===== src/rtl/mips_ctrl_pkg.sv =====
// Shared MIPS control constants: opcodes, funct codes and ID-stage controller states.
// Pure declarations; no latency or backpressure of its own.
package mips_ctrl_pkg;

    localparam logic [5:0] OP_RTYPE    = 6'h00;
    localparam logic [5:0] OP_SPECIAL2 = 6'h1C;
    localparam logic [5:0] OP_BEQ      = 6'h04;
    localparam logic [5:0] OP_BNE      = 6'h05;
    localparam logic [5:0] OP_ANDI     = 6'h0C;
    localparam logic [5:0] OP_ORI      = 6'h0D;
    localparam logic [5:0] OP_XORI     = 6'h0E;
    localparam logic [5:0] OP_SB       = 6'h28;
    localparam logic [5:0] OP_SH       = 6'h29;
    localparam logic [5:0] OP_SW       = 6'h2B;

    localparam logic [5:0] FUNCT_MUL   = 6'h02;

    typedef enum logic {
        ST_RUN      = 1'b0,
        ST_MUL_WAIT = 1'b1
    } ctrl_state_t;

    // Opcodes whose rt field is read rather than written.
    function automatic logic rt_is_src(input logic [5:0] op);
        case (op)
            OP_RTYPE, OP_SPECIAL2, OP_BEQ, OP_BNE,
            OP_SB, OP_SH, OP_SW: rt_is_src = 1'b1;
            default:             rt_is_src = 1'b0;
        endcase
    endfunction

endpackage


===== src/rtl/load_use_detect.sv =====
// Load-use hazard detect between the instruction in ID and a load in EX.
// Purely combinational, zero latency; no backpressure of its own.
module load_use_detect
    import mips_ctrl_pkg::*;
(
    input  logic [31:0] instr,
    input  logic        id_ex_mem_read,
    input  logic [4:0]  id_ex_rt,
    output logic        lu
);

    logic [5:0] op;
    logic [4:0] rs;
    logic [4:0] rt;
    logic       unused_low;

    assign op = instr[31:26];
    assign rs = instr[25:21];
    assign rt = instr[20:16];
    assign unused_low = ^instr[15:0];

    // $zero never carries a real dependency.
    assign lu = id_ex_mem_read && (id_ex_rt != 5'd0) &&
                ((id_ex_rt == rs) || (rt_is_src(op) && (id_ex_rt == rt)));

endmodule


===== src/rtl/hazard_stall_ctrl.sv =====
// ID-stage sequencing: load-use stall, MUL_WAIT bubbles, branch flush, imm-extend mode, stall counter.
// Control outputs are combinational from registered state plus same-cycle inputs (0 cycles).
// Stalls hold PC and IF/ID and bubble ID/EX; a taken branch overrides the hold and flushes IF/ID.
module hazard_stall_ctrl
    import mips_ctrl_pkg::*;
#(
    parameter int unsigned MUL_LATENCY = 4
)(
    input  logic        clk,
    input  logic        reset_n,
    input  logic [31:0] if_id_instr,
    input  logic        id_ex_mem_read,
    input  logic [4:0]  id_ex_rt,
    input  logic        ex_branch_taken,
    output logic        pc_write,
    output logic        if_id_write,
    output logic        if_id_flush,
    output logic        id_ex_bubble,
    output logic        ext_zero,
    output logic        mul_busy,
    output logic [15:0] stall_count
);

    localparam logic [3:0] CNT_INIT  = 4'(MUL_LATENCY - 1);
    localparam logic       MUL_MULTI = (MUL_LATENCY > 1);

    ctrl_state_t state, state_nxt;
    logic [3:0]  cnt, cnt_nxt;
    logic [5:0]  op;
    logic [5:0]  funct;
    logic        is_mul;
    logic        lu;
    logic        stall;

    assign op     = if_id_instr[31:26];
    assign funct  = if_id_instr[5:0];
    assign is_mul = (op == OP_SPECIAL2) && (funct == FUNCT_MUL);

    load_use_detect u_lu (
        .instr          (if_id_instr),
        .id_ex_mem_read (id_ex_mem_read),
        .id_ex_rt       (id_ex_rt),
        .lu             (lu)
    );

    always_comb begin
        state_nxt = state;
        cnt_nxt   = cnt;
        case (state)
            ST_RUN: begin
                if (is_mul && !lu && !ex_branch_taken && MUL_MULTI) begin
                    state_nxt = ST_MUL_WAIT;
                    cnt_nxt   = CNT_INIT;
                end
            end
            ST_MUL_WAIT: begin
                // A branch here should be impossible; if seen, freeze the wait.
                if (!ex_branch_taken) begin
                    cnt_nxt = cnt - 4'd1;
                    if (cnt == 4'd1) begin
                        state_nxt = ST_RUN;
                    end
                end
            end
            default: begin
                state_nxt = ST_RUN;
                cnt_nxt   = 4'd0;
            end
        endcase
    end

    always_ff @(posedge clk or negedge reset_n) begin
        if (!reset_n) begin
            state <= ST_RUN;
            cnt   <= 4'd0;
        end else begin
            state <= state_nxt;
            cnt   <= cnt_nxt;
        end
    end

    assign stall = (state == ST_MUL_WAIT) || (lu && (state == ST_RUN));

    // Reset holds the front end and feeds NOPs into EX.
    assign pc_write     = reset_n && (!stall || ex_branch_taken);
    assign if_id_write  = pc_write;
    assign if_id_flush  = reset_n && ex_branch_taken;
    assign id_ex_bubble = !reset_n || stall || ex_branch_taken;
    assign mul_busy     = (state == ST_MUL_WAIT);
    assign ext_zero     = (op == OP_ANDI) || (op == OP_ORI) || (op == OP_XORI);

    always_ff @(posedge clk or negedge reset_n) begin
        if (!reset_n) begin
            stall_count <= 16'd0;
        end else if (stall && !ex_branch_taken && (stall_count != 16'hFFFF)) begin
            stall_count <= stall_count + 16'd1;
        end
    end

endmodule

===== config.mk =====
export PLATFORM = asap7
export DESIGN_NAME = hazard_stall_ctrl
export DESIGN_NICKNAME = d
export VERILOG_FILES = /design/src/rtl/mips_ctrl_pkg.sv /design/src/rtl/load_use_detect.sv /design/src/rtl/hazard_stall_ctrl.sv
export SDC_FILE = /design/constraint.sdc
export NUM_CORES = 1
export LEC_CHECK = 0
export BUFFER_PORTS_ARGS = -buffer_cell BUFx2_ASAP7_75t_R
export CAP_MARGIN = 20
export CORE_MARGIN = 0.75
export CORE_UTILIZATION = 50
export CORNER = TC
export DETAILED_ROUTE_END_ITERATION = 7
export MAX_ROUTING_LAYER = M5
export PLACE_DENSITY = 0.89
export SYNTH_ARGS = -nofsm -noshare
export SYNTH_HDL_FRONTEND = slang
export SYNTH_SLANG_ARGS = --single-unit

===== constraint.sdc =====
# times in ps, capacitances in fF
create_clock -name clk -period 400 [get_ports clk]
set_input_delay 60 -clock clk [delete_from_list [all_inputs] [get_ports clk]]
set_output_delay 60 -clock clk [all_outputs]
set_load 2 [all_outputs]

===== asap7_excerpts/config.mk =====
# From asap7/config.mk (excerpt)
# A value set with ?= is a default, which the design's own settings replace.
export DONT_USE_CELLS          = *x1p*_ASAP7* *xp*_ASAP7*
export DONT_USE_CELLS          += SDF* ICG*
export IO_PLACER_H             ?= M4
export IO_PLACER_V             ?= M5
export MIN_ROUTING_LAYER       ?= M2
export MIN_CLK_ROUTING_LAYER   ?= M4
export MAX_ROUTING_LAYER       ?= M7

===== asap7_excerpts/tech.lef =====
# From asap7/lef/asap7_tech_1x_201209.lef (excerpt)
LAYER M1
  TYPE ROUTING ;
  DIRECTION VERTICAL ;
  PITCH 0.036 ;
  WIDTH 0.018 ;
END M1
LAYER M2
  TYPE ROUTING ;
  DIRECTION HORIZONTAL ;
  WIDTH 0.018 ;
  PITCH 0.045 0.036 ;
END M2
LAYER M3
  TYPE ROUTING ;
  DIRECTION VERTICAL ;
  PITCH 0.036 ;
  WIDTH 0.018 ;
END M3
LAYER M4
  TYPE ROUTING ;
  DIRECTION HORIZONTAL ;
  PITCH 0.048 ;
  WIDTH 0.024 ;
END M4
LAYER M5
  TYPE ROUTING ;
  DIRECTION VERTICAL ;
  PITCH 0.048 ;
  WIDTH 0.024 ;
END M5
LAYER M6
  TYPE ROUTING ;
  DIRECTION HORIZONTAL ;
  PITCH 0.064 ;
  WIDTH 0.032 ;
END M6
LAYER M7
  TYPE ROUTING ;
  DIRECTION VERTICAL ;
  PITCH 0.064 ;
  WIDTH 0.032 ;
  TYPE ROUTING ;
  DIRECTION VERTICAL ;
END M7
# From asap7/lef/asap7sc7p5t_28_R_1x_220121a.lef (excerpt)
SITE asap7sc7p5t
  CLASS CORE ;
  SIZE 0.054 BY 0.270 ;
END asap7sc7p5t

===== asap7_excerpts/setRC.tcl =====
# From asap7/setRC.tcl (excerpt)
# Resistance in kohm and capacitance in fF, per um of wire. Final timing uses extracted values instead.
set_layer_rc -layer M2 -resistance 4.62311E-02 -capacitance 1.84542E-01
set_layer_rc -layer M3 -resistance 3.63251E-02 -capacitance 1.53955E-01
set_layer_rc -layer M4 -resistance 2.03083E-02 -capacitance 1.89434E-01
set_layer_rc -layer M5 -resistance 1.93005E-02 -capacitance 1.71593E-01
set_layer_rc -layer M6 -resistance 1.18619E-02 -capacitance 1.76146E-01
set_layer_rc -layer M7 -resistance 1.25311E-02 -capacitance 1.47030E-01
set_wire_rc -signal -resistance 3.23151E-02 -capacitance 1.73323E-01
set_wire_rc -clock -resistance 5.13971E-02 -capacitance 1.44549E-01

===== asap7_excerpts/cells.lib =====
/* Excerpt of the cell library that the flow read, with its values unchanged. Cells: for some kinds
   of gate, the type with the most total area after synthesis (run 1). Some cells of the worst setup
   path after synthesis (run 1) are included. Some of that path's arcs have their delay table, in
   full. All files have the units and conditions of the first. Everything else is left out. */
/* asap7/lib/NLDM/asap7sc7p5t_INVBUF_RVT_TT_nldm_220122.lib.gz */
library (asap7sc7p5t_INVBUF_RVT_TT_nldm_211120) {
  delay_model : table_lookup;
  capacitive_load_unit (1,ff);
  leakage_power_unit : "1pW";
  time_unit : "1ps";
  voltage_unit : "1V";
  input_threshold_pct_fall : 50;
  input_threshold_pct_rise : 50;
  nom_temperature : 25;
  nom_voltage : 0.7;
  output_threshold_pct_fall : 50;
  output_threshold_pct_rise : 50;
  slew_lower_threshold_pct_fall : 10;
  slew_lower_threshold_pct_rise : 10;
  slew_upper_threshold_pct_fall : 90;
  slew_upper_threshold_pct_rise : 90;
  operating_conditions (PVT_0P7V_25C) {
    process : 1;
    temperature : 25;
    voltage : 0.7;
  }
  lu_table_template (delay_template_7x7_x1) {
    variable_1 : input_net_transition;
    variable_2 : total_output_net_capacitance;
  }
  cell (BUFx6f_ASAP7_75t_R) {
    area : 0.1458;
    pin (Y) {
      direction : output;
      function : "A";
      max_capacitance : 184.32;
      timing () {
        related_pin : "A";
        timing_sense : positive_unate;
        timing_type : combinational;
        cell_rise (delay_template_7x7_x1) {
          index_1 ("5, 10, 20, 40, 80, 160, 320");
          index_2 ("2.88, 5.76, 11.52, 23.04, 46.08, 92.16, 184.32");
          values ( \
            "14.6889, 17.1104, 21.3629, 29.3102, 44.8283, 75.684, 137.297", \
            "16.4199, 18.8364, 23.095, 31.0416, 46.5694, 77.4367, 139.047", \
            "19.7255, 22.1322, 26.3731, 34.3126, 49.7557, 80.5637, 142.182", \
            "24.7103, 27.1907, 31.4782, 39.4574, 54.9336, 85.8037, 147.427", \
            "31.5073, 34.1041, 38.4662, 46.4557, 61.9693, 92.7839, 154.335", \
            "40.4254, 43.3018, 47.886, 55.9021, 71.342, 102.21, 164.215", \
            "51.7087, 55.0676, 60.1395, 68.4044, 83.7605, 114.497, 176.085" \
          );
        }
      }
    }
    pin (A) {
      direction : input;
      capacitance : 1.20287;
      rise_capacitance : 1.20169;
      fall_capacitance : 1.20287;
    }
  }
  cell (INVx1_ASAP7_75t_R) {
    area : 0.04374;
    leakage_power () {
      value : 51.1588;
    }
    pin (Y) {
      direction : output;
      function : "!A";
      max_capacitance : 46.08;
    }
    pin (A) {
      direction : input;
      capacitance : 0.619928;
      rise_capacitance : 0.619928;
      fall_capacitance : 0.619647;
    }
  }
}
/* asap7/lib/NLDM/asap7sc7p5t_SEQ_RVT_TT_nldm_220123.lib */
library (asap7sc7p5t_SEQ_RVT_TT_nldm_220123) {
  cell (DFFASRHQNx1_ASAP7_75t_R) {
    area : 0.37908;
    leakage_power () {
      value : 288.555;
    }
    pin (QN) {
      direction : output;
      function : "IQN";
      max_capacitance : 46.08;
    }
    pin (CLK) {
      direction : input;
      capacitance : 0.462899;
      rise_capacitance : 0.462899;
      fall_capacitance : 0.461096;
    }
    pin (D) {
      direction : input;
      capacitance : 0.561679;
      rise_capacitance : 0.561679;
      fall_capacitance : 0.558755;
    }
    pin (RESETN) {
      direction : input;
      capacitance : 0.73979;
      rise_capacitance : 0.73979;
      fall_capacitance : 0.737324;
    }
    pin (SETN) {
      direction : input;
      capacitance : 1.07945;
      rise_capacitance : 1.07724;
      fall_capacitance : 1.07945;
    }
    ff (IQN,IQNN) {
      clear : "!SETN";
      clocked_on : "CLK";
      next_state : "!D";
      preset : "!RESETN";
    }
  }
}
/* asap7/lib/NLDM/asap7sc7p5t_SIMPLE_RVT_TT_nldm_211120.lib.gz */
library (asap7sc7p5t_SIMPLE_RVT_TT_nldm_211120) {
  lu_table_template (delay_template_7x7_x1) {
    variable_1 : input_net_transition;
    variable_2 : total_output_net_capacitance;
  }
  cell (NAND2x1_ASAP7_75t_R) {
    area : 0.08748;
    leakage_power () {
      value : 91.2355;
    }
    pin (Y) {
      direction : output;
      function : "(!A) + (!B)";
      max_capacitance : 46.08;
    }
    pin (A) {
      direction : input;
      capacitance : 0.990183;
      rise_capacitance : 0.990183;
      fall_capacitance : 0.953971;
    }
    pin (B) {
      direction : input;
      capacitance : 0.990331;
      rise_capacitance : 0.988843;
      fall_capacitance : 0.990331;
    }
  }
  cell (OR4x1_ASAP7_75t_R) {
    area : 0.10206;
    leakage_power () {
      value : 88.8269;
    }
    pin (Y) {
      direction : output;
      function : "(A) + (B) + (C) + (D)";
      max_capacitance : 46.08;
    }
    pin (A) {
      direction : input;
      capacitance : 0.596175;
      rise_capacitance : 0.596175;
      fall_capacitance : 0.592498;
    }
    pin (B) {
      direction : input;
      capacitance : 0.551855;
      rise_capacitance : 0.541074;
      fall_capacitance : 0.551855;
    }
    pin (C) {
      direction : input;
      capacitance : 0.547777;
      rise_capacitance : 0.537029;
      fall_capacitance : 0.547777;
    }
    pin (D) {
      direction : input;
      capacitance : 0.567232;
      rise_capacitance : 0.554792;
      fall_capacitance : 0.567232;
    }
  }
  cell (OR5x1_ASAP7_75t_R) {
    area : 0.11664;
    pin (Y) {
      direction : output;
      function : "(A) + (B) + (C) + (D) + (E)";
      max_capacitance : 46.08;
      timing () {
        related_pin : "E";
        timing_sense : positive_unate;
        timing_type : combinational;
        cell_fall (delay_template_7x7_x1) {
          index_1 ("5, 10, 20, 40, 80, 160, 320");
          index_2 ("0.72, 1.44, 2.88, 5.76, 11.52, 23.04, 46.08");
          values ( \
            "45.4282, 49.9858, 57.2298, 69.0952, 89.6148, 127.793, 202.651", \
            "46.5301, 51.051, 58.3369, 70.1981, 90.7104, 128.885, 203.747", \
            "48.4148, 52.9409, 60.2208, 72.0801, 92.6114, 130.787, 205.631", \
            "51.6454, 56.1852, 63.4548, 75.3126, 95.836, 134.026, 208.878", \
            "56.4926, 61.1164, 68.4875, 80.4544, 101.062, 139.182, 214.048", \
            "62.7173, 67.5539, 75.1443, 87.3886, 108.389, 146.953, 221.826", \
            "71.0968, 76.2651, 84.3625, 97.1768, 118.579, 157.382, 232.573" \
          );
        }
      }
    }
    pin (A) {
      direction : input;
      capacitance : 0.516661;
      rise_capacitance : 0.516661;
      fall_capacitance : 0.515297;
    }
    pin (B) {
      direction : input;
      capacitance : 0.469667;
      rise_capacitance : 0.458156;
      fall_capacitance : 0.469667;
    }
    pin (C) {
      direction : input;
      capacitance : 0.468006;
      rise_capacitance : 0.456165;
      fall_capacitance : 0.468006;
    }
    pin (D) {
      direction : input;
      capacitance : 0.468636;
      rise_capacitance : 0.457041;
      fall_capacitance : 0.468636;
    }
    pin (E) {
      direction : input;
      capacitance : 0.505944;
      rise_capacitance : 0.493509;
      fall_capacitance : 0.505944;
    }
  }
  cell (XNOR2x2_ASAP7_75t_R) {
    area : 0.16038;
    leakage_power () {
      value : 236.537;
    }
    pin (Y) {
      direction : output;
      function : "(A * B) + (!A * !B)";
      max_capacitance : 92.16;
    }
    pin (A) {
      direction : input;
      capacitance : 0.972655;
      rise_capacitance : 0.968393;
      fall_capacitance : 0.972655;
    }
    pin (B) {
      direction : input;
      capacitance : 0.940348;
      rise_capacitance : 0.940348;
      fall_capacitance : 0.83577;
    }
  }
}

# Word-level counts from Yosys, hierarchy flattened
# Index checks and enable logic that the tools add are counted.
dict set report totals {
  mem_bits_rw 0
  latchBits 0
  in_bits 41
  romBits 0
  n_memories 0
  output_inout_bits 22
  word_cells 56
  reg_bits 21
}
dict set report op_classes {
  mul 0
  n_reduce_logical 26
  mux 8
  n_div 0
  eq_ne 16
  n_bitwise 1
  addsub 2
  n_lt_le_gt_ge 0
  n_shift 0
}
# operator count
set op_table {}
lappend op_table {{6-bit by 4-bit == test with 1-bit output (second input constant)} 3}
lappend op_table {{6-bit == test (second input constant)} 3}
lappend op_table {{16-bit by 1-bit adder with 16-bit output (second input constant)} 1}
lappend op_table {{16-bit inequality test (second input constant)} 1}
lappend op_table {{6-bit by 3-bit == test with 1-bit output (second input constant)} 2}
lappend op_table {{1-bit logical AND} 11}
lappend op_table {{5-bit == test} 2}
lappend op_table {{4-bit two-way mux} 2}
lappend op_table {{4-bit one-hot mux with 2 select lines} 1}
lappend op_table {{1-bit logical OR} 7}
lappend op_table {{7-bit OR reduction} 1}
lappend op_table {{6-bit by 2-bit == test with 1-bit output (second input constant)} 1}
lappend op_table {{6-bit by 5-bit == test with 1-bit output (second input constant)} 1}
lappend op_table {{6-bit logical NOT} 1}
lappend op_table {{5-bit nonzero test} 1}
lappend op_table {{4-bit by 1-bit == test with 1-bit output (second input constant)} 1}
lappend op_table {{1-bit logical NOT} 4}
lappend op_table {{1-bit two-way mux} 4}
lappend op_table {{2-bit inequality test (second input constant)} 2}
lappend op_table {{4-bit by 1-bit subtractor with 4-bit output (second input constant)} 1}
lappend op_table {{1-bit one-hot mux with 2 select lines} 1}
lappend op_table {{2-bit AND reduction} 1}
lappend op_table {{1-bit inverter} 1}

# Longest topological paths before layout
# Gate-level depths: netlist (run 1).
dict set report logic_depth {
  ltp_word 11
  depth_mapped 8
  ltp_nobuf 7
}

# Cells and area by module
# Synthesis (run 1) repeated with hierarchy kept, for this count alone.
dict set report hier_totals {
  hier_cells 150
  hier_area_um2 20.864
}
# module area_each_um2 instances cells_each seq_area_each_um2
set by_module_without_submodules {}
lappend by_module_without_submodules {hazard_stall_ctrl 17.642 1 125 7.961}
lappend by_module_without_submodules {load_use_detect 3.222 1 25 0.000}

# Worst setup path after synthesis (run 1)
# Ideal clock, no wire load.
dict set report synth_timing {
  kind {register to register}
  startpoint {register stall_count[1]}
  endpoint {register stall_count[6]}
  required_time_ps 373.2
  setup_ps 26.8
  period_less_slack_ps 365.8
  path_buffers 1
  slack_ps 34.2
  arrival_time_ps 339.1
  path_stages_with_launch 9
  cell_sequence {DFFASRHQNx1 > OR5x1 > OR4x1 > OR5x1 > INVx1 > AO221x2 > BUFx6f > OR3x1 > XNOR2x1}
}
dict set report synth_via {
  elab_chain_cells 2
  elab_cells_between_ends 3
  cone_classes {1 x add/sub; 1 x eq/ne; 1 x reduce/logical}
}
# element line
set synth_lines {}
lappend synth_lines {{start, declared} hazard_stall_ctrl.sv:21} ;# output logic [15:0] stall_count
lappend synth_lines {{start signal, assigned} hazard_stall_ctrl.sv:96} ;# stall_count <= stall_count + 16'd1;
lappend synth_lines {{parallel branches: the longest is 2 deep, another holds 16-bit by 1-bit adder with 16-bit output} n/a}
# Parallel ways; which one is timed is not known.
# A chain may end at the register's enable or synchronous reset.

# Final worst setup path (run 1)
dict set report layout_timing {
  startpoint {register stall_count[2]}
  endpoint {register stall_count[13]}
}
# Same word-level chain as after synthesis.

# Use of the excerpt's cells after synthesis (run 1)
# lib_cell count area_um2
set synth_cells_by_type {}
lappend synth_cells_by_type {DFFASRHQNx1 21 7.961}
lappend synth_cells_by_type {XNOR2x2 16 2.566}
lappend synth_cells_by_type {INVx1 29 1.268}
lappend synth_cells_by_type {OR4x1 11 1.123}
lappend synth_cells_by_type {NAND2x1 8 0.700}
lappend synth_cells_by_type {OR5x1 4 0.467}
lappend synth_cells_by_type {BUFx6f 1 0.146}
lappend synth_cells_by_type {{other types (16)} 63 6.430}
lappend synth_cells_by_type {{all cells} 153 20.660}

# Worst setup path after synthesis (run 1), arc by arc
# Ideal clock, no wire load.
dict set report synth_launch {
  kind {register to register}
  launch_clk_at_ps 0.0
}
# lib_cell arc edge_in_out input_transition_ps output_load_fF cell_delay_ps
set synth_path_arcs {}
lappend synth_path_arcs {DFFASRHQNx1 {CLK -> QN} {rise -> fall} 0.0 4.00 70.7}
lappend synth_path_arcs {OR5x1 {B -> Y} {fall -> fall} 45.3 2.66 59.5}
lappend synth_path_arcs {OR4x1 {C -> Y} {fall -> fall} 30.3 2.03 47.8}
lappend synth_path_arcs {OR5x1 {E -> Y} {fall -> fall} 23.5 0.62 48.3}
lappend synth_path_arcs {INVx1 {A -> Y} {fall -> rise} 15.5 0.52 9.4}
lappend synth_path_arcs {AO221x2 {B1 -> Y} {rise -> rise} 9.8 3.38 35.0}
lappend synth_path_arcs {BUFx6f {A -> Y} {rise -> rise} 23.6 8.52 25.1}
lappend synth_path_arcs {OR3x1 {C -> Y} {rise -> rise} 17.0 1.51 21.6}
lappend synth_path_arcs {XNOR2x1 {B -> Y} {rise -> rise} 17.1 0.56 21.7}
dict set report synth_path_end {
  arrival_time_ps 339.1
  required_time_ps 373.2
  slack_ps 34.2
}

==> results of run 1 <==
==> critical path, cell delays in order (launching register included) <==
cell and delay [ps]:
DFFASRHQNx1 75, OR5x1 62, OR4x1 50, OR5x1 50, INVx1 10, AO221x2 54, OR3x1 31, XNOR2x2 25
==> registers in the layout, summed over array words and instances, names as in the netlist <==
signal and cells:
stall_count 16, cnt 4, mul_busy 1
==> path summary, 6_finish.rpt <==
kind,start,endpoint,depth (start not counted)
worst max register to register,stall_count[2]$_DFFE_PN0P_,stall_count[13]$_DFFE_PN0P_,7
worst min-delay path,reset_n,cnt[2]$_DFFE_PN0P_,2
worst min register to register,stall_count[11]$_DFFE_PN0P_,stall_count[11]$_DFFE_PN0P_,1
worst max-delay path,stall_count[2]$_DFFE_PN0P_,stall_count[13]$_DFFE_PN0P_,7
max in group asynchronous,reset_n,stall_count[3]$_DFFE_PN0P_,3
min in group clk,ex_branch_taken,mul_busy$_DFF_PN0_,3
==> power breakdown <==
group          internal (mW)  switching [mW]  total (mW)
clock network         0.0182          0.0186      0.0368
registers             0.0882          0.0220       0.110
logic                 0.0720          0.0664       0.138
total                  0.178           0.107       0.285
==> layer usage <==
layer	GRT usage	up-vias
M6	-	0
M5	0.02489	0
M4	0.02710	20
M7	-	-
M2	0.1678	811
M1	-	638
M3	0.1652	105
==> layout by cell type, fill, tap and decap left out, drive strengths merged <==
cell	instances
NAND2	8
DFFASRHQN	21
OR5	4
OA211	3
AND5	4
OR4	11
TIEHI	21
OR3	11
BUF	62
OAI21	6
AND3	1
XNOR2	21
AND2	6
INV	29
AND4	2
AO221	1
NOR2	8
OR2	1
OA21	5
AO21	4
AO32	1
==> cell families (layout without fill, tap and decap cells) <==
logic type,count (synthesis),after routing,synth area share
AOI/OAI and AO/OA,20,20,0.1059
xor gates and xnor gates,21,21,0.1665
buffers and inverters,34,91,0.08257
DFF,21,21,0.3853
and+or+nand+nor,56,56,0.2576
other,1,21,0.002117
==> cell type report <==
class | count | area share
Tap cell | 46 | 0.04938
Inverter | 29 | 0.04670
Timing Repair Buffer | 58 | 0.1583
Sequential cell | 21 | 0.2931
Tie cell | 21 | 0.03382
Multi-Input combinational cell | 97 | 0.4031
Clock buffer | 4 | 0.01557
==> metrics by stage <==
| step | total power [mW] | std cells | worst slack (ps) | utilization |
|---|---|---|---|---|
| after global routing | 0.2971 | 276 | 12.27 | 0.6864 |
| after global placement | 0.2485 | 271 | 32.67 | 0.6739 |
| after CTS | 0.2868 | 276 | 24.91 | 0.6864 |
| after floorplan | 0.2103 | 173 | 34.16 | - |
| final | 0.2854 | 276 | 24.61 | 0.6864 |
| after detailed placement | 0.2510 | 271 | 26.55 | 0.6739 |
==> impl_metrics.env, run 1 <==
export IMPL_yosysUniqueCellTypes=23
export IMPL_worstMarginPinSlew_ps=66.74
export IMPL_grt_overflow_total=0
export IMPL_hpwl_um=308.7
export IMPL_grt_pass1_vias=1557
export IMPL_ant_nets=0
export IMPL_synth_largest_area_cell="DFFASRHQNx1"
export IMPL_dieArea_um2=62.85
export IMPL_hp_class="in -> async"
export IMPL_yosysTopAreaCellShare=0.3853
export IMPL_dr_max_layer_used="M5"
export IMPL_setup_tns_ps=0
export IMPL_clk_pin_slew_ps=35
export IMPL_cts_root_buf="BUFx2"
export IMPL_holdBufCountCts=1
export IMPL_worstSetupStartpointType="flop"
export IMPL_syn_cell_area_um2=20.66
export IMPL_cts_path_max_buffers=2
export IMPL_nFillCells=220
export IMPL_grt_setup_unrepaired="no"
export IMPL_fmax_ghz=2.664
export IMPL_crit_arrival_ps=407
export IMPL_finClkSkew_ps=3.925
export IMPL_ys_async_sr_fraction=1.000
export IMPL_syn2layout_area_growth_pct=31.47
export IMPL_grt_max_degree=21
export IMPL_ir_drop_mv=3.848
export IMPL_drive_above_1_share=0.4087
export IMPL_fin_area_um2=27.16
export IMPL_syn_inst=153
export IMPL_place_area_um2=26.67
export IMPL_gp_congestion=0.5937
export IMPL_cp_end_kind="flop"
export IMPL_final_max_slew_viol_count=0
export IMPL_drc=0
export IMPL_drt_first_pass_iters=2
export IMPL_synth_top_cells_by_area="DFFASRHQNx1 (39%), XNOR2x2 (12%), INVx1 (6.1%)"
export IMPL_drv_cap=0
export IMPL_die_w_um=7.928
export IMPL_viasPerCell=5.703
export IMPL_slew_headroom=0.7914
export IMPL_fp_dieH_um=7.928
export IMPL_grt_pass1_wl_um=625
export IMPL_portBuffers=52
export IMPL_power_density_mw_per_mm2=10510
export IMPL_synth_flop_cell="DFFASRHQNx1"
export IMPL_cts_setup_buffers=0
export IMPL_path_max_fanout=14
export IMPL_finalCritPeriodShare=0.9385
export IMPL_multiInputGateArea_um2=10.95
export IMPL_clkLatencyLatePin_ps=47
export IMPL_cts_sinks=21
export IMPL_critical_path_class="reg -> reg"
export IMPL_min_period_ps=375.4
export IMPL_synth_seq_cells=21
export IMPL_core_area_um2=39.57
export IMPL_hold_viol_final=0
export IMPL_drt_wl_total_um=366
export IMPL_initial_core_util=0.5221
export IMPL_p_leak_nw=17.80
export IMPL_ff_latch_area_um2=7.961
export IMPL_syn_area_per_cell_um2=0.1350
export IMPL_cts_resized_gates=0
export IMPL_outcome="finished, final reports clean"
export IMPL_wl_m4_um=37
export IMPL_yosysWarnings=1
export IMPL_cp_required_ps=431
export IMPL_wl_m2_um=132
export IMPL_row_count=23
export IMPL_ios=63
export IMPL_num_antenna_cells=0
export IMPL_fin_nets=272
export IMPL_ys_seq_area_frac=0.3853
export IMPL_synthTopCellsByCount="INVx1 (29), DFFASRHQNx1 (21), XNOR2x2 (16)"
export IMPL_setup_viol=0
export IMPL_synth_most_common_cell="INVx1"
export IMPL_rrSetupSlack_ps=25
export IMPL_ctsHtreeMaxLevel=1
export IMPL_wl_m3_um=180
export IMPL_routed_via_count=1574
export IMPL_cts_tree="done"
export IMPL_drtIter0Drc=54
export IMPL_cts_made_buffers=3
export IMPL_grt_util_all_layers=0.1032
export IMPL_wl_per_cell_um=1.326
export IMPL_hold_ws_ps=14.64
Power figures use the tool's default switching activity.
==> inputs of run 2 (changes only) <==
--- a/config.mk
+++ b/config.mk
@@ -12,7 +12,9 @@
 export CORNER = TC
 export DETAILED_ROUTE_END_ITERATION = 7
 export MAX_ROUTING_LAYER = M5
-export PLACE_DENSITY = 0.89
+export PLACE_DENSITY_LB_ADDON = 0.2
 export SYNTH_ARGS = -nofsm -noshare
 export SYNTH_HDL_FRONTEND = slang
+export SYNTH_HIERARCHICAL = 1
+export SYNTH_MINIMUM_KEEP_SIZE = 0
 export SYNTH_SLANG_ARGS = --single-unit
==> impl_metrics.env, run 2 <==
export IMPL_outcome="finished, final reports clean"
export IMPL_ys_seq_area_frac=0.3816
export IMPL_synthTopCellsByCount="INVx1 (30), DFFASRHQNx1 (21), XNOR2x2 (17)"
export IMPL_ios=63
export IMPL_final_common_cell="BUFx2"
export IMPL_grt_pass1_vias=1594
export IMPL_routed_via_count=1544
export IMPL_final_max_slew_viol_count=0
export IMPL_worstSetupStartpointType="primary input"
export IMPL_hp_class="in -> async"
export IMPL_synth_seq_cells=21
export IMPL_setup_viol=0
export IMPL_clkLatencyLatePin_ps=47
export IMPL_cts_sinks=21
export IMPL_yosysTopAreaCellShare=0.3816
export IMPL_crit_arrival_ps=286
export IMPL_cts_setup_buffers=0
export IMPL_critical_path_class="in -> out"
export IMPL_fin_nets=266
export IMPL_fmax_ghz=2.887
export IMPL_dp_cells=266
export IMPL_rrSetupSlack_ps=100
export IMPL_drt_first_pass_iters=2
export IMPL_drv_cap=0
export IMPL_hold_viol_final=0
export IMPL_synth_top_cells_by_area="DFFASRHQNx1 (38%), XNOR2x2 (13%), INVx1 (6.3%)"
export IMPL_gp_congestion=0.6046
export IMPL_power_density_mw_per_mm2=11100
export IMPL_r2r_cells=5
export IMPL_drt_wl_total_um=384
export IMPL_r2r_start="stall_count[1]$_DFFE_PN0P_"
export IMPL_cts_root_buf="BUFx2"
export IMPL_drive_above_1_share=0.4375
export IMPL_finalCritPeriodShare=0.8660
export IMPL_r2r_end="stall_count[15]$_DFFE_PN0P_"
export IMPL_ctsHtreeMaxLevel=1
export IMPL_setup_tns_ps=0
export IMPL_cts_resized_gates=0
export IMPL_pwr_share_comb=0.463
export IMPL_cp_required_ps=340
export IMPL_grt_pass1_wl_um=640
export IMPL_fp_dieH_um=7.959
export IMPL_synth_flop_cell="DFFASRHQNx1"
export IMPL_core_area_um2=39.91
export IMPL_grt_max_degree=25
export IMPL_grt_overflow_total=0
export IMPL_cp_top_family="compound AO/OA/AOI/OAI gates"
export IMPL_row_count=23
export IMPL_synth_largest_area_cell="DFFASRHQNx1"
export IMPL_die_w_um=7.959
export IMPL_ir_drop_mv=3.181
export IMPL_min_period_ps=346.4
export IMPL_dieArea_um2=63.35
export IMPL_max_stage_delay_ps=34
export IMPL_syn_cell_area_um2=20.86
export IMPL_yosysUniqueCellTypes=31
export IMPL_syn_inst=150
export IMPL_worst_path_buf_inv=4
export IMPL_final_cell_mix="BUFx2 (56), INVx1 (30), DFFASRHQNx1 (21), TIEHIx1 (21), XNOR2x2 (17)"
export IMPL_drc=0
export IMPL_crit_chain="BUFx2 -> INVx2 -> OA21x2 -> OA211x2 -> OA21x2 -> OA211x2 -> INVx1 -> AO21x1 -> AND2x2 -> BUFx2"
export IMPL_p_seq_frac=0.442
export IMPL_portBuffers=52
export IMPL_slew_headroom=0.6899
export IMPL_nFillCells=228
export IMPL_finClkSkew_ps=4.370
export IMPL_wl_per_cell_um=1.422
export IMPL_p_leak_nw=18.31
export IMPL_initial_core_util=0.5228
export IMPL_net_switching_power_mw=0.1182
export IMPL_multiInputGateArea_um2=11.18
export IMPL_num_antenna_cells=0
export IMPL_ys_async_sr_fraction=1.000
export IMPL_pwr_share_clk=0.095
export IMPL_path_max_fanout=3
export IMPL_yosysWarnings=33
export IMPL_cp_end_kind="primary output"
export IMPL_crit_slowest_cell="OA211x2"
export IMPL_cts_made_buffers=3
export IMPL_synth_most_common_cell="INVx1"
export IMPL_viasPerCell=5.719
export IMPL_syn2layout_area_growth_pct=29.56
export IMPL_grt_setup_unrepaired="no"
export IMPL_final_cells=270
export IMPL_drtIter0Drc=37
export IMPL_p_sw_frac=0.3939
export IMPL_worstMarginPinSlew_ps=99.22
export IMPL_syn_area_per_cell_um2=0.1391
export IMPL_ant_nets=0
export IMPL_clk_pin_slew_ps=34
export IMPL_ff_latch_area_um2=7.961
export IMPL_holdBufCountCts=0
export IMPL_regMostFlops="stall_count"
export IMPL_internal_power_mw=0.1818
export IMPL_cts_tree="done"
export IMPL_grt_util_all_layers=0.1074
export IMPL_hpwl_um=319.8
export IMPL_largest_reg_flops=16
export IMPL_cts_path_max_buffers=2
## run 2: kinds of logic after synthesis
| family | share of synthesized area |
|---|---|
| AND/OR/NAND/NOR | 0.2334 |
| flip-flops | 0.3816 |
| other | 0.002096 |
| XOR/XNOR | 0.1558 |
| buffers and inverters | 0.08036 |
| AO/OA/AOI/OAI | 0.1468 |
## run 2: per-layer routing
metal	up-vias	routed length [µm]	GRT usage
M1	630	-	-
M2	812	142	0.1761
M3	90	188	0.1690
M4	12	38	0.02412
M5	0	14	0.03338
M6	0	0	-
M7	-	0	-
## run 2: power by group through the flow
stage                     registers, mW  logic [mW]  clock network, mW
after CTS                         0.132       0.140             0.0289
after floorplan                   0.125       0.109                  0
after global placement            0.134       0.137                  0
after global routing              0.135       0.146             0.0312
after detailed placement          0.134       0.139                  0
final                             0.133       0.139             0.0284
## run 2: worst max path at each step
stage / slack, ps / end / from / cells past startpoint
after floorplan: 44 / stall_count[3]$_DFFE_PN0P_ / if_id_instr[26] / 11
after global placement: 16 / stall_count[3]$_DFFE_PN0P_ / if_id_instr[26] / 11
after detailed placement: 14 / stall_count[3]$_DFFE_PN0P_ / if_id_instr[26] / 11
after CTS: 54 / pc_write / if_id_instr[30] / 10
after global routing: 46 / if_id_write / if_id_instr[30] / 10
final: 54 / if_id_write / if_id_instr[26] / 10
## run 2: cell type report
type,instances,area share
multi-input combinational,93,0.4137
sequential,21,0.2945
timing repair buffer,54,0.1467
inverter,31,0.05070
tap,46,0.04962
tie,21,0.03398
clock buffer,4,0.01079
## run 2: stage by stage
stage / util / setup WS [ps] / hold slack (ps) / power (mW) / area (µm²)
after floorplan: - / 44.10 / 38.84 / 0.2343 / 21.74
after global placement: 0.6701 / 15.82 / 58.99 / 0.2704 / 26.74
after detailed placement: 0.6701 / 13.56 / 59.56 / 0.2735 / 26.74
after CTS: 0.6774 / 53.50 / 21.72 / 0.3010 / 27.03
after global routing: 0.6774 / 45.88 / 19.54 / 0.3128 / 27.03
final: 0.6774 / 53.58 / 21.19 / 0.3000 / 27.03
==> inputs of run 3 (changes only) <==
--- a/config.mk
+++ b/config.mk
@@ -7,12 +7,15 @@
 export LEC_CHECK = 0
 export BUFFER_PORTS_ARGS = -buffer_cell BUFx2_ASAP7_75t_R
 export CAP_MARGIN = 20
+export CELL_PAD_IN_SITES_DETAIL_PLACEMENT = 1
+export CELL_PAD_IN_SITES_GLOBAL_PLACEMENT = 1
 export CORE_MARGIN = 0.75
-export CORE_UTILIZATION = 50
+export CORE_UTILIZATION = 41
 export CORNER = TC
 export DETAILED_ROUTE_END_ITERATION = 7
 export MAX_ROUTING_LAYER = M5
 export PLACE_DENSITY_LB_ADDON = 0.2
+export SKIP_LAST_GASP = 1
 export SYNTH_ARGS = -nofsm -noshare
 export SYNTH_HDL_FRONTEND = slang
 export SYNTH_HIERARCHICAL = 1
==> constraint.sdc (replaced) <==
# times in ps, capacitances in fF
create_clock -name clk -period 445 [get_ports clk]
set_input_delay 66.75 -clock clk [delete_from_list [all_inputs] [get_ports clk]]
set_output_delay 66.75 -clock clk [all_outputs]
set_load 2 [all_outputs]
==> impl_metrics.env, run 3 (same netlist as run 2, synthesis figures left out) <==
export IMPL_outcome="finished, final reports clean"
export IMPL_pwr_share_comb=0.447
export IMPL_fin_area_um2=27.16
export IMPL_p_seq_frac=0.431
export IMPL_dieArea_um2=74.53
export IMPL_worstSetupStartpointType="primary input"
export IMPL_ir_drop_mv=2.104
export IMPL_wl_per_cell_um=1.657
export IMPL_grt_setup_unrepaired="no"
export IMPL_num_antenna_cells=0
export IMPL_r2r_cells=5
export IMPL_finClkSkew_ps=5.206
export IMPL_pwr_share_clk=0.122
export IMPL_finalPower_mw=0.2783
export IMPL_cts_tree="done"
export IMPL_syn2layout_area_growth_pct=30.19
export IMPL_final_common_cell="BUFx2"
export IMPL_hold_ws_ps=27.28
export IMPL_fmax_ghz=2.699
export IMPL_hp_class="in -> async"
export IMPL_cts_setup_buffers=0
export IMPL_cts_path_max_buffers=2
export IMPL_ant_nets=0
export IMPL_finalCritPeriodShare=0.8326
export IMPL_gp_congestion=0.5827
export IMPL_crit_arrival_ps=304
export IMPL_cp_end_kind="primary output"
export IMPL_grt_util_all_layers=0.1007
export IMPL_grt_pass1_wl_um=755
export IMPL_hold_viol_final=0
export IMPL_viasPerCell=5.792
export IMPL_p_leak_nw=18.24
export IMPL_fin_nets=264
export IMPL_regMostFlops="stall_count"
export IMPL_portBuffers=52
export IMPL_cts_root_buf="BUFx2"
export IMPL_power_density_mw_per_mm2=10250
export IMPL_worstMarginPinSlew_ps=106.1
export IMPL_utilization=0.5470
export IMPL_fp_dieH_um=8.633
export IMPL_setup_tns_ps=0
export IMPL_grt_max_degree=25
export IMPL_final_max_slew_viol_count=0
export IMPL_setup_viol=0
export IMPL_slew_headroom=0.6684
export IMPL_crit_chain="BUFx2 -> INVx2 -> OA21x2 -> OA211x2 -> OA21x2 -> OA211x2 -> INVx1 -> AO21x1 -> AND2x2 -> BUFx2"
export IMPL_internal_power_mw=0.1696
export IMPL_row_count=26
export IMPL_max_stage_delay_ps=35
export IMPL_clkLatencyLatePin_ps=49
export IMPL_net_switching_power_mw=0.1087
export IMPL_drt_wl_total_um=454
export IMPL_p_sw_frac=0.3907
export IMPL_grt_overflow_total=0
export IMPL_holdBufCountCts=0
export IMPL_min_period_ps=370.5
export IMPL_path_max_fanout=3
export IMPL_drt_first_pass_iters=2
export IMPL_largest_reg_flops=16
export IMPL_drive_above_1_share=0.4324
export IMPL_cp_required_ps=378
export IMPL_final_cell_mix="BUFx2 (55), INVx1 (30), DFFASRHQNx1 (21), TIEHIx1 (21), XNOR2x2 (17)"
export IMPL_drtIter0Drc=17
export IMPL_core_area_um2=49.66
export IMPL_cts_resized_gates=0
export IMPL_die_w_um=8.633
export IMPL_grt_pass1_vias=1689
export IMPL_clk_pin_slew_ps=35
export IMPL_ios=63
export IMPL_cts_made_buffers=3
export IMPL_routed_via_count=1587
export IMPL_crit_slowest_cell="OA211x2"
export IMPL_place_area_um2=26.74
export IMPL_cts_sinks=21
export IMPL_ctsHtreeMaxLevel=1
export IMPL_drv_cap=0
export IMPL_critical_path_class="in -> out"
export IMPL_drc=0
export IMPL_initial_core_util=0.4201
export IMPL_hpwl_um=379
-- run 3: layout make-up --
cell class	count	area (µm²)
tie	21	0.9185
multi-input combinational	93	11.18
timing repair buffer	52	3.791
inverter	31	1.371
tap	52	1.516
sequential	21	7.961
clock buffer	4	0.4228
fill	389	22.50
-- run 3: power by group through the flow --
stage	sequential, mW	combinational, mW	clock (mW)
after floorplan	0.113	0.0980	0
after global placement	0.120	0.122	0
after detailed placement	0.122	0.125	0
after CTS	0.120	0.125	0.0345
after global routing	0.122	0.131	0.0362
final	0.120	0.124	0.0340
-- run 3: worst max-delay path, delay by kind of cell --
| family | cells | cell delay (ps) |
|---|---|---|
| buffers and inverters | 4 | 72 |
| AO/OA/AOI/OAI | 5 | 140 |
| AND/OR/NAND/NOR | 1 | 23 |
-- run 3: stage by stage --
| stage | setup WS [ps] | std cells |
|---|---|---|
| 2_1_floorplan | 82.35 | 170 |
| 3_3_place_gp | 38.68 | 270 |
| 3_5_place_dp | 33.99 | 270 |
| 4_1_cts | 74.29 | 274 |
| 5_1_grt | 63.60 | 274 |
| 6_report | 74.47 | 274 |
-- run 3: path summary, 6_finish.rpt --
kind / from / slack [ps] / to
max in group asynchronous: reset_n / 391 / mul_busy$_DFF_PN0_
max: if_id_instr[26] / 74 / pc_write
min: reset_n / 27 / stall_count[1]$_DFFE_PN0P_
min in group clk: ex_branch_taken / 55 / mul_busy$_DFF_PN0_
min reg2reg: cnt[3]$_DFFE_PN0P_ / 61 / cnt[3]$_DFFE_PN0P_
max reg2reg: stall_count[1]$_DFFE_PN0P_ / 134 / stall_count[7]$_DFFE_PN0P_
-- run 3: metal layers --
layer  global-route usage  wire length [µm]  share of wire
M2                 0.1603               174           0.38
M3                 0.1641               227           0.50
M4                0.02779                37          0.081
M5                0.02234                14          0.031
M6                      -                 0              0
M7                      -                 0              0
